[config.mk]
export PLATFORM = ihp-sg13g2
export DESIGN_NAME = expr_arbiter
export DESIGN_NICKNAME = d
export VERILOG_FILES = /design/src/rtl/expr_pkg.sv /design/src/rtl/expr_check.sv /design/src/rtl/expr_arbiter.sv
export SDC_FILE = /design/constraint.sdc
export NUM_CORES = 1
export LEC_CHECK = 0
export ABC_AREA = 1
export ABC_CLOCK_PERIOD_IN_PS = 1000
export BUFFER_PORTS_ARGS = -buffer_cell sg13g2_buf_2
export CELL_PAD_IN_SITES_DETAIL_PLACEMENT = 0
export CELL_PAD_IN_SITES_GLOBAL_PLACEMENT = 2
export CORE_UTILIZATION = 29
export CTS_BUF_LIST = sg13g2_buf_8
export DETAILED_ROUTE_END_ITERATION = 10
export GPL_TIMING_DRIVEN = 0
export PLACE_DENSITY = 0.8
export SLEW_MARGIN = 20
export SYNTH_ARGS = -nofsm -noshare
export SYNTH_HDL_FRONTEND = slang
export SYNTH_SLANG_ARGS = --single-unit
[constraint.sdc]
create_clock -name clk -period 1 [get_ports clk]
set_input_delay 0.05 -clock clk [delete_from_list [all_inputs] [get_ports clk]]
set_output_delay 0.05 -clock clk [all_outputs]
set_load 0.02 [all_outputs]
[src/rtl/expr_pkg.sv]
// expr_pkg: shared state encodings, character constants and grammar step for the expression arbiter
package expr_pkg;

    typedef enum logic [1:0] {IDLE, STREAM, RESULT} arb_state_t;

    typedef enum logic [1:0] {CK_START, CK_NUM, CK_OP, CK_ERR} ck_state_t;

    localparam logic [7:0] CH_PLUS = 8'h2B;
    localparam logic [7:0] CH_STAR = 8'h2A;
    localparam logic [7:0] CH_0    = 8'h30;
    localparam logic [7:0] CH_9    = 8'h39;

    // Operands are single digits, so a digit directly after a digit is an error
    function automatic ck_state_t ck_next(input ck_state_t s, input logic [7:0] ch);
        logic dig;
        logic op;
        dig = (ch >= CH_0) && (ch <= CH_9);
        op  = (ch == CH_PLUS) || (ch == CH_STAR);
        return (s == CK_ERR) ? CK_ERR :
               dig           ? ((s == CK_NUM) ? CK_ERR : CK_NUM) :
               (op && s == CK_NUM) ? CK_OP : CK_ERR;
    endfunction

endpackage

[src/rtl/expr_check.sv]
// expr_check: expression grammar recognizer with a saturating frame length counter
module expr_check #(
    parameter int MAX_LEN = 16
) (
    input  logic       clk,
    input  logic       clr,
    input  logic       sclr,
    input  logic       en,
    input  logic [7:0] ch,
    output logic       ok
);
    import expr_pkg::*;

    localparam int LW = $clog2(MAX_LEN + 2);
    localparam logic [LW-1:0] LEN_SAT = LW'(MAX_LEN + 1);
    localparam logic [LW-1:0] LEN_MAX = LW'(MAX_LEN);

    ck_state_t ck;
    logic [LW-1:0] len;

    // Length parks at MAX_LEN+1 so any overlong frame stays rejected however long it runs
    always_ff @(posedge clk or posedge clr) begin
        if (clr) begin
            ck  <= CK_START;
            len <= '0;
        end else if (sclr) begin
            ck  <= CK_START;
            len <= '0;
        end else if (en) begin
            ck  <= ck_next(ck, ch);
            len <= (len == LEN_SAT) ? len : len + 1'b1;
        end
    end

    assign ok = (ck == CK_NUM) && (len <= LEN_MAX);

endmodule

[src/rtl/expr_arbiter.sv]
// expr_arbiter: round-robin owner of a single shared expression checker, one verdict per frame
module expr_arbiter #(
    parameter int MAX_LEN = 16
) (
    input  logic       clk,
    input  logic       clr,
    input  logic [1:0] req_valid,
    input  logic [7:0] req_char0,
    input  logic [7:0] req_char1,
    input  logic [1:0] req_last,
    output logic [1:0] req_ready,
    output logic [1:0] res_valid,
    output logic       res_ok,
    output logic       busy,
    output logic       grant_id
);
    import expr_pkg::*;

    arb_state_t state;
    logic rr;
    logic ok;
    logic sclr;
    logic en;
    logic [7:0] ch;
    logic [1:0] own;

    always_ff @(posedge clk or posedge clr) begin
        if (clr) begin
            state    <= IDLE;
            rr       <= 1'b0;
            grant_id <= 1'b0;
        end else begin
            case (state)
                IDLE: if (|req_valid) begin
                    grant_id <= (&req_valid) ? rr : req_valid[1];
                    state    <= STREAM;
                end
                STREAM: if (req_valid[grant_id] && req_last[grant_id]) state <= RESULT;
                RESULT: begin
                    rr    <= ~grant_id;
                    state <= IDLE;
                end
                default: state <= IDLE;
            endcase
        end
    end

    // The checker is wiped on the same edge that picks the new owner
    assign sclr = (state == IDLE) && (|req_valid);
    assign en   = (state == STREAM) && req_valid[grant_id];
    assign ch   = grant_id ? req_char1 : req_char0;
    assign own  = grant_id ? 2'b10 : 2'b01;

    expr_check #(.MAX_LEN(MAX_LEN)) u_check (
        .clk  (clk),
        .clr  (clr),
        .sclr (sclr),
        .en   (en),
        .ch   (ch),
        .ok   (ok)
    );

    assign req_ready = (state == STREAM) ? own : 2'b00;
    assign res_valid = (state == RESULT) ? own : 2'b00;
    assign res_ok    = (state == RESULT) && ok;
    assign busy      = (state != IDLE);

endmodule

After elaboration in Yosys (flattened, before gate mapping). Cells that the tools add are included.

Flip-flop bits (word level): 11. Latch bits: 0. RAM bits: 0. Memory bits (read-only): 0. Bits of input ports: 22. Logic and storage cells: 58. Memories: 0.

Add/sub/neg operators: 1. Multiply operators: 0. Div/mod/pow operators: 0. Magnitude comparators: 4. Eq/ne operators: 10. Shift-type cells: 0. Muxes and demuxes: 21. Bitwise gates (word level): 1. Reductions and logical operators: 16.

Operators with widths (number): $mux 2 (10); $eq 8x6->1 const B (2); $mux 5 (3); $ge 8x6->1 const B (1); $le 8x6->1 const B (1); $mux 8 (1); $reduce_and 2->1 (4); $logic_and 1x1->1 (7); $mux 1 (6); $add 5x1->5 const B (1); $eq 5x5->1 const B (1); $le 5x5->1 const B (1); $eq 2x1->1 const B (2); $eq 2x2->1 const B (2); $ne 2x2->1 const B (2); $pmux 2 s2 (1); $reduce_bool 2->1 (2); $logic_not 2->1 (1); $lt 1x2->1 const B (1); $ne 2x1->1 const B (1); $reduce_or 2->1 (1); $logic_or 1x1->1 (1); $not 1->1 (1).

Logic depth before layout (Yosys ltp). Gate-level depths: netlist of the first run.

Depth after elaboration: 9. Gate-level depth with buffers: 9.

Modules after synthesis. Synthesis of the first run repeated with hierarchy kept, for this count alone.

Cells, all modules: 108. Area, all modules: 1437.0 µm².

Modules (own cells, without submodules): expr_check (times used 1, cells each 63, area each 807.4 µm²); expr_arbiter (times used 1, cells each 45, area each 629.6 µm²).

Worst setup path after synthesis of the first run. OpenSTA, ideal clock, no wires.

Kind: register -> register. From: register grant_id. To: register u_check.len[3]. Arrival time: 0.750 ns. Required time: 0.880 ns. Slack: 0.130 ns. Stages on the path, launching flop included: 8. Path through: dfrbpq_1 nand2_1 o21ai_1 nand2_1 inv_1 a21oi_2 nand2_1 nand2_1.

Longest elaborated chain between the ends: 5.

RTL lines: start, declared (RTL line expr_arbiter.sv:15) `output logic grant_id`; start signal, assigned (RTL line expr_arbiter.sv:35) `grant_id <= (&req_valid) ? rr : req_valid[1];`; $mux 1 (implied by the code) (2 in series) (RTL line expr_arbiter.sv:50) `assign en = (state == STREAM) && req_valid[grant_id];`; $logic_and 1x1->1 (RTL line expr_arbiter.sv:50); $reduce_bool 2->1 (no line); $reduce_and 2->1 (no line); end signal, assigned (RTL line expr_check.sv:31) `len <= (len == LEN_SAT) ? len : len + 1'b1;`; end, declared (RTL line expr_check.sv:19) `logic [LW-1:0] len;`.

No other way between the ends. The select of a mux whose other input is x is not followed. A chain may end at the register's enable or synchronous reset.

Worst setup path after layout of the first run.
From: register state[1]. To: register u_check.len[2].

Longest elaborated chain between the ends: 4. Elaborated cells between the ends (all ways): 8. Those cells by class: eq/ne: 2; mux: 1; reduce/logical: 5.

RTL lines: start, declared (RTL line expr_arbiter.sv:19) `arb_state_t state;`; start signal, assigned (RTL line expr_arbiter.sv:29) `state <= IDLE;`; start signal, assigned (RTL line expr_arbiter.sv:36) `state <= STREAM;`; start signal, assigned (RTL line expr_arbiter.sv:38) `STREAM: if (req_valid[grant_id] && req_last[grant_id]) state <= RESULT;`; $logic_not 2->1 / $eq 2x1->1 (equally long branches) (RTL line expr_arbiter.sv:49, expr_arbiter.sv:50); $logic_and 1x1->1, on equally long branches (RTL line expr_arbiter.sv:49, expr_arbiter.sv:50); $ne 2x2->1 (no line) / $reduce_bool 2->1 (equally long branches); $reduce_and 2->1 (no line).

Several ways; a longest one is shown, not always the timed one.

==> results.md, run 1 <==
- Switch share: 0.337
- Final instance area: 0.00176 mm2
- Syn-to-layout area delta: 27.8%
- Setup CP Type: reg -> reg
- Gpl congestion: about 0.48
- Worst Skew: 0.00168 ns
- Clk sinks: 11
- Synthesized cell area: ~0.0014 mm2
- Syn Area/Cell: around 12 um2
- Gate count of the mapped netlist: around 120
- Nets@finish: around 180
- Worst-Skew Late Latency: ~0.13 ns
- Fin crit share: 0.905
- Crit start category: flip-flop
- Net Switching: around 0.75 mW
- Data arrival, critical path: just over 0.9 ns
- Post-route insts no fill: 152
- Hold WC Path Type: in -> reg
- Filler Cell Count: 317
- F_max: 1.11 GHz
- Total inserted antenna cells: 0
- VDD IR max: 3.96 mV
- Post-route minimum period: 0.905 ns
- WL/cell: 18.7 um
- Fin. Hold Viols: 0
- Logic gate share of total power: 0.416
- TritonCTS clock tree: done
- Worst-margin pin slew: roughly 0.23 ns
- Yosys top cell area share: 0.391
- Hold Buf Count CTS: 0
- Worst-path clk slew: around 0.030 ns
- Max-fanout violation count: 0
- MaxCap Viol Count: 0
- Util after Layout: 0.399
- Synth warn: 1
- Synth cell types: 17
- Clock power share: 0.153
- Via density per instance: slightly above 5
- Leak: approximately 170 nW
- Most common cell after layout, fill and taps aside: nand2_1
- Placed inst area: approximately 0.0016 mm2
- DRC: 0
- Antenna violations before repair: 0
- Clock root buffer: buf_8
- Placed cell count: about 150
- P_int: between 1 and 1.5 mW
- Core Area: roughly 0.0044 mm2
- Row count: 17
- 1st-pass router iterations: 4
- Drt total wl: about 2800 um
- Status: completed
- DRC marker count from the first detailed-route iteration: 28
- Die Ht: between 100 and 150 um
- Setup-failing EPs final: 0
- Grt ovf: 0
- Worst R2R Setup Slack: ~0.095 ns
- Die W: between 100 and 150 um
- Final ANT Viol Nets: 0
- First-pass GRT wire length: 4860 um
- Max-slew headroom: 0.907
- Largest net degree at the start of global routing: 9
- Htree depth: 1
- CP required: about 1.0 ns
- Clock buffer depth: 2
- Pwr Density: roughly 1300 mW/mm2
- GRT Overall Usage: 0.0396
- Number of primary I/O pins: 29
- Vias in the first global route: approximately 800
- N_taps: 0
- Via count: 775
- I/O Buffers: 26
- Sequential area share after synthesis: 0.391
- Post-detail-place hpwl: approximately 2400 um
- Mapped Nets: roughly 140
- Synth area leaders: dfrbpq_1 (39%), nand2_1 (23%), nor2_1 (7.4%)
- Highest-count cells in the layout ignoring fill and taps: nand2_1 (43), buf_2 (27), nor2_1 (13)
- Post-synth top area cell: dfrbpq_1
- Critical Path Sink Type: flip-flop
- Unrepaired setup endpoints after global routing: false
- Max FO, Critical Path: 5
- Max-slew violation count: 0
- Ratio of cells with drive above 1 in the final layout: 0.270
- Yosys reg bits: 11
- Register share of total power: 0.431
- Cts bufs inserted: 3
- Die area: between 0.01 and 0.015 mm2
- Effective utilization at floorplan: 0.312
metal layers:
metal | track usage | part of all wire | routed length, um
Metal5 | 0 | 0 | 0
Metal4 | 0 | 0.0053 | 15
Metal3 | 0.0619 | 0.41 | 1170
Metal2 | 0.101 | 0.58 | 1660
worst paths after layout:
check                      cells past startpoint                  from                         end
setup / recovery                               6  state[1]$_DFFE_PP0P_  u_check.len[2]$_DFFE_PP0P_
hold / removal                                 3          req_valid[1]        grant_id$_DFFE_PP0P_
setup reg to reg                               6  state[1]$_DFFE_PP0P_  u_check.len[2]$_DFFE_PP0P_
hold reg to reg                                2        rr$_DFFE_PP0P_              rr$_DFFE_PP0P_
max in group asynchronous                      3                   clr        state[1]$_DFFE_PP0P_
min in group asynchronous                      2                   clr  u_check.len[4]$_DFFE_PP0P_
flip-flops by register name, indices dropped and copies added, names as in the netlist:
| name | flops |
|---|---|
| u_check.ck | 2 |
| u_check.len | 5 |
| state | 2 |
| grant_id | 1 |
| rr | 1 |
power by group through the flow:
stage	registers (mW)	clock network (mW)	logic, mW
final	0.958	0.340	0.922
after CTS	0.956	0.346	0.858
after global placement	0.955	0	0.838
after global routing	0.975	0.368	1.06
after floorplan	0.947	0	0.599
after detailed placement	0.961	0	0.852
critical path, stage by stage (launching register included):
cell      delay (ns)
dfrbpq_1        0.19
nor2_2          0.08
o21ai_1         0.13
buf_1           0.13
a21oi_2         0.14
nand2_1         0.08
nand2_1         0.04
cell type report:
| cell class | count | area (um2) | area share |
|---|---|---|---|
| buffer | 1 | 9.07 | 0.00515 |
| timing repair buffer | 31 | 296 | 0.168 |
| inverter | 13 | 78.0 | 0.0443 |
| sequential | 11 | 541 | 0.307 |
| clock buffer | 3 | 70.8 | 0.0402 |
| multi-input combinational | 92 | 760 | 0.432 |
| clock inverter | 1 | 5.44 | 0.00309 |
metrics by stage:
step | hold slack (ns) | total power, mW | TNS (ns) | worst slack, ns
5_1_grt | 0.147 | 2.41 | 0 | 0.00449
6_report | 0.141 | 2.22 | 0 | 0.0955
4_1_cts | 0.124 | 2.16 | 0 | 0.000295
2_1_floorplan | 0.155 | 1.55 | 0 | 0.130
3_5_place_dp | 0.249 | 1.81 | -0.0171 | -0.0127
3_3_place_gp | 0.251 | 1.79 | 0 | 0.0113
what timing repair did:
action / in CTS / in global routing
setup buffers: 0 / 2
resized for setup: 1 / 8
setup endpoints to repair: 2 / 7
pin swaps: 0 / 1
cells in the mapped netlist (all sizes together):
master  instances
a21o            2
a21oi           6
and2            1
buf             1
dfrbpq         11
inv            13
nand2          44
nand2b          2
nand3           7
nor2           16
nor2b           6
nor3            2
nor4            1
o21ai           5
cells by family (layout without fill, tap and decap cells):
kind of cell | after synthesis | count (layout) | share of synthesized area
AOI/OAI and AO/OA | 13 | 13 | 0.0988
buffers and inverters | 14 | 49 | 0.0619
DFF | 11 | 11 | 0.391
and+or+nand+nor | 79 | 79 | 0.448
No activity file was read; power rests on OpenSTA's default activity.
==> inputs of run 2 (changes only) <==
--- a/config.mk
+++ b/config.mk
@@ -5,16 +5,16 @@
 export SDC_FILE = /design/constraint.sdc
 export NUM_CORES = 1
 export LEC_CHECK = 0
-export ABC_AREA = 1
+export ABC_AREA = 0
 export ABC_CLOCK_PERIOD_IN_PS = 1000
 export BUFFER_PORTS_ARGS = -buffer_cell sg13g2_buf_2
 export CELL_PAD_IN_SITES_DETAIL_PLACEMENT = 0
 export CELL_PAD_IN_SITES_GLOBAL_PLACEMENT = 2
-export CORE_UTILIZATION = 29
+export CORE_UTILIZATION = 31
 export CTS_BUF_LIST = sg13g2_buf_8
 export DETAILED_ROUTE_END_ITERATION = 10
 export GPL_TIMING_DRIVEN = 0
-export PLACE_DENSITY = 0.8
+export PLACE_DENSITY = 0.81
 export SLEW_MARGIN = 20
 export SYNTH_ARGS = -nofsm -noshare
 export SYNTH_HDL_FRONTEND = slang
==> results.md, run 2 <==
- Syn-to-layout area delta: 29.4%
- Buffers & Inverters on Critical Path: 0 (-1)
- Worst R2R Setup Slack: 0.07 ns (-0.02 ns)
- Synth warn: 1 (unchanged)
- Worst-margin pin slew: 0.244 ns (+0.0117 ns)
- Hold Crit Endpoint: grant_id$_DFFE_PP0P_
- Pwr Density: 1260 mW/mm2 (-0.32%)
- Total inserted antenna cells: 0 (unchanged)
- Core Area: 0.00386 mm2 (-12%)
- Metal3 WL: 1180 um (+0.68%)
- Clock power share: 0.163 (+0.010)
- Switch share: 0.296 (-0.0409)
- Metal2 Wirelength: 1610 um (-2.9%)
- Fin. Hold Viols: 0 (unchanged)
- Worst R2R Path Depth: 4 (-2)
- First-pass GRT wire length: 4590 um (-5.5%)
- Storage cell area: 541 um2 (unchanged)
- Row count: 16 (-1)
- FF-to-FF End: u_check.len[1]$_DFFE_PP0P_
- MaxCap Viol Count: 0 (unchanged)
- Top Layer Used: Metal4
- Post-synth top area cell: dfrbpq_1
- CP required: 1.00 ns (about the same)
- Filler Cell Count: 249 (-21%)
- Antenna violations before repair: 0 (unchanged)
- Post-route minimum period: 0.929 ns (+0.0245 ns)
- Max-fanout violation count: 0 (unchanged)
- List of most frequent post-synthesis cells: nor2_1 (12), dfrbpq_1 (11), a21oi_1 (8)
- Net Switching: 0.621 mW (-17%)
- Number of primary I/O pins: 29 (unchanged)
- Hold Path Cell Cnt: 2 (-1)
- TNS Setup: 0 ns (unchanged)
- Final instance area: 0.00167 mm2 (-5.2%)
- Logic gate share of total power: 0.398 (-0.018)
- Data arrival, critical path: 0.93 ns (about the same)
- Leak: 146 nW (-13%)
- Nets@finish: 144 (-18%)
- Via density per instance: 5.78 (+13%)
- Synth area leaders: dfrbpq_1 (42%), nor2_1 (6.8%), a21oi_1 (5.6%)
- Max FFs per register: 5 (unchanged)
- Setup ws final: 0.0710 ns (-0.0245 ns)
- Critical Path Slowest Stage Cell: dfrbpq_1
- R2R Path Start: state[0]$_DFFE_PP0P_
- Synth cell types: 25 (+8)
- Hold Buf Count CTS: 0 (unchanged)
- Vias in the first global route: 743 (-8.4%)
- Final ANT Viol Nets: 0 (unchanged)
- Gate count of the mapped netlist: 89 (-24%)
- Top reg by flops: u_check.len
- Most used DFF post-synth: dfrbpq_1
- VDD IR max: 7.57 mV (+91%)
- Register share of total power: 0.438 (+0.007)
- Place WS: -0.0743 ns (-0.0616 ns)
- Status: completed
- F_max: 1.08 GHz (-2.6%)
- Total power: 2.10 mW (-5.5%)
- P_int: 1.48 mW (+0.37%)
- Critical Path Sink Type: flip-flop
- WL/cell: 23.4 um (+25%)
- Effective utilization at floorplan: 0.334 (+0.0219)
- Clk sinks: 11 (unchanged)
- Max FO, Critical Path: 7 (+2)
- GRT Overall Usage: 0.0433 (+0.00366)
- I/O Buffers: 26 (unchanged)
- 1st-pass router iterations: 4 (unchanged)
- Worst Skew: 0.00196 ns (+0.000276 ns)
- Sequential area share after synthesis: 0.418 (+0.0264)
- Worst-Skew Late Latency: 0.13 ns (about the same)
- Clock buffer depth: 2 (unchanged)
- Max-slew headroom: 0.903 (-0.00468)
- Worst hold path startpoint: req_valid[0]
- Ratio of cells with drive above 1 in the final layout: 0.314 (+0.0443)
- Clock root buffer: buf_8
- Syn Area/Cell: 14.5 um2 (+23%)
- TritonCTS clock tree: done
- Largest net degree at the start of global routing: 9 (unchanged)
- Htree depth: 1 (unchanged)
- Die Ht: 99.5 um (-4.2%)
- Largest registers: u_check.len x5, state x2, u_check.ck x2
- Metal4 wire length: 41 um (+170%)
- Synthesized cell area: 0.00129 mm2 (-6.3%)
- Yosys reg bits: 11 (unchanged)
- N_taps: 0 (unchanged)
- Cell breakdown of the critical path: nor2b_2, and2_1, nand4_1, a21oi_1
- Mapped Nets: 111 (-20%)
- DRC: 0 (unchanged)
- Fin crit share: 0.929 (+0.0245)
- Die W: 99.5 um (-4.2%)
- Highest-count cells in the layout ignoring fill and taps: buf_2 (26), nor2_1 (12), dfrbpq_1 (10)
- Via count: 699 (-9.8%)
- Most common cell in the synthesized netlist: nor2_1
- Hold WS: 0.0853 ns (-0.0553 ns)
- Footprint of the multi-input gates: 689 um2 (-9.3%)
- Family with the most delay on the worst path: simple AND/OR/NAND/NOR gates
- Gpl congestion: 0.493 (+3.3%)
- Crit start category: flip-flop
- Yosys top cell area share: 0.418 (+0.0264)
- Hold WC Path Type: in -> reg
- Cts bufs inserted: 3 (unchanged)
- Post-detail-place hpwl: 2320 um (-3.6%)
- Setup-failing EPs final: 0 (unchanged)
- Critical path depth in cells: 4 (-2)
- Worst-path clk slew: 0.03 ns (about the same)
- Unrepaired setup endpoints after global routing: false
- Max-slew violation count: 0 (unchanged)
- Setup Buffers After CTS: 0 (unchanged)
- Most common cell after layout, fill and taps aside: buf_2
- Die area: 0.00990 mm2 (-8.3%)
- Grt ovf: 0 (unchanged)
- Placed inst area: 0.00154 mm2 (-5.8%)
- Max stage delay on crit path: 0.22 ns (+0.03 ns)
- Setup CP Type: reg -> reg
- Drt total wl: 2830 um (-0.49%)
- DRC marker count from the first detailed-route iteration: 42 (+50%)
[run 2: cell count changes in the layout (fill, tap and decap cells not counted), sizes merged, moves of 3 or more]
| cell | delta |
|---|---|
| nand4 | +5 |
| xor2 | +3 |
| nand2 | -36 |
| nor2 | -3 |
| nand3b | +3 |
| inv | -8 |
| and2 | +5 |
[run 2: logic make-up (layout without fill, tap and decap cells)]
logic type      Yosys count  after routing  share of synthesized area
compound gates           13             13                     0.0970
xor+xnor                  3              3                     0.0338
buf+inv                   7             39                     0.0506
flops                    11             11                      0.418
mux                       2              2                     0.0295
simple gates             53             53                      0.371
[run 2: how the worst max path moves through the flow]
stage,to,slack [ns],from
finish,u_check.len[1]$_DFFE_PP0P_,0.07,state[0]$_DFFE_PP0P_
global route,u_check.len[1]$_DFFE_PP0P_,0.02,state[0]$_DFFE_PP0P_
CTS,u_check.ck[1]$_DFFE_PP0P_,0.03,grant_id$_DFFE_PP0P_
detailed placement,u_check.ck[1]$_DFFE_PP0P_,-0.07,grant_id$_DFFE_PP0P_
global placement,u_check.ck[1]$_DFFE_PP0P_,0.12,grant_id$_DFFE_PP0P_
floorplan,u_check.len[0]$_DFFE_PP0P_,0.1,grant_id$_DFFE_PP0P_
[run 2: cell type report]
type | instances | share of cell area
clock inverters | 1 | 0.00326
repair buffers | 28 | 0.173
clock buffers | 3 | 0.0424
plain buffers | 2 | 0.0283
flip-flops and latches | 11 | 0.324
multi-input cells | 71 | 0.413
inverters | 5 | 0.0163
[run 2: power by group through the flow]
stage / registers, mW / logic (mW) / clock network (mW)
after floorplan: 0.906 / 0.519 / 0
after CTS: 0.912 / 0.777 / 0.346
after global placement: 0.916 / 0.719 / 0
final: 0.919 / 0.836 / 0.343
after global routing: 0.933 / 0.920 / 0.369
after detailed placement: 0.918 / 0.736 / 0
[run 2: routing by layer]
metal,GRT usage,vias up
Metal5,0,-
Metal4,0,0
Metal3,0.0656,8
Metal2,0.113,314
Metal1,-,377
[run 2: what timing repair did]
item,4_1_cts,5_1_grt
endpoints found under the setup margin,1,2
gates cloned,0,0
pin swaps,2,3
resized for setup,3,4
[run 2: metrics by stage]
| stage | instances | utilization |
|---|---|---|
| 2_1_floorplan | 89 | - |
| 3_3_place_gp | 115 | 0.395 |
| 3_5_place_dp | 117 | 0.399 |
| 4_1_cts | 121 | 0.423 |
| 5_1_grt | 121 | 0.432 |
| 6_report | 121 | 0.432 |
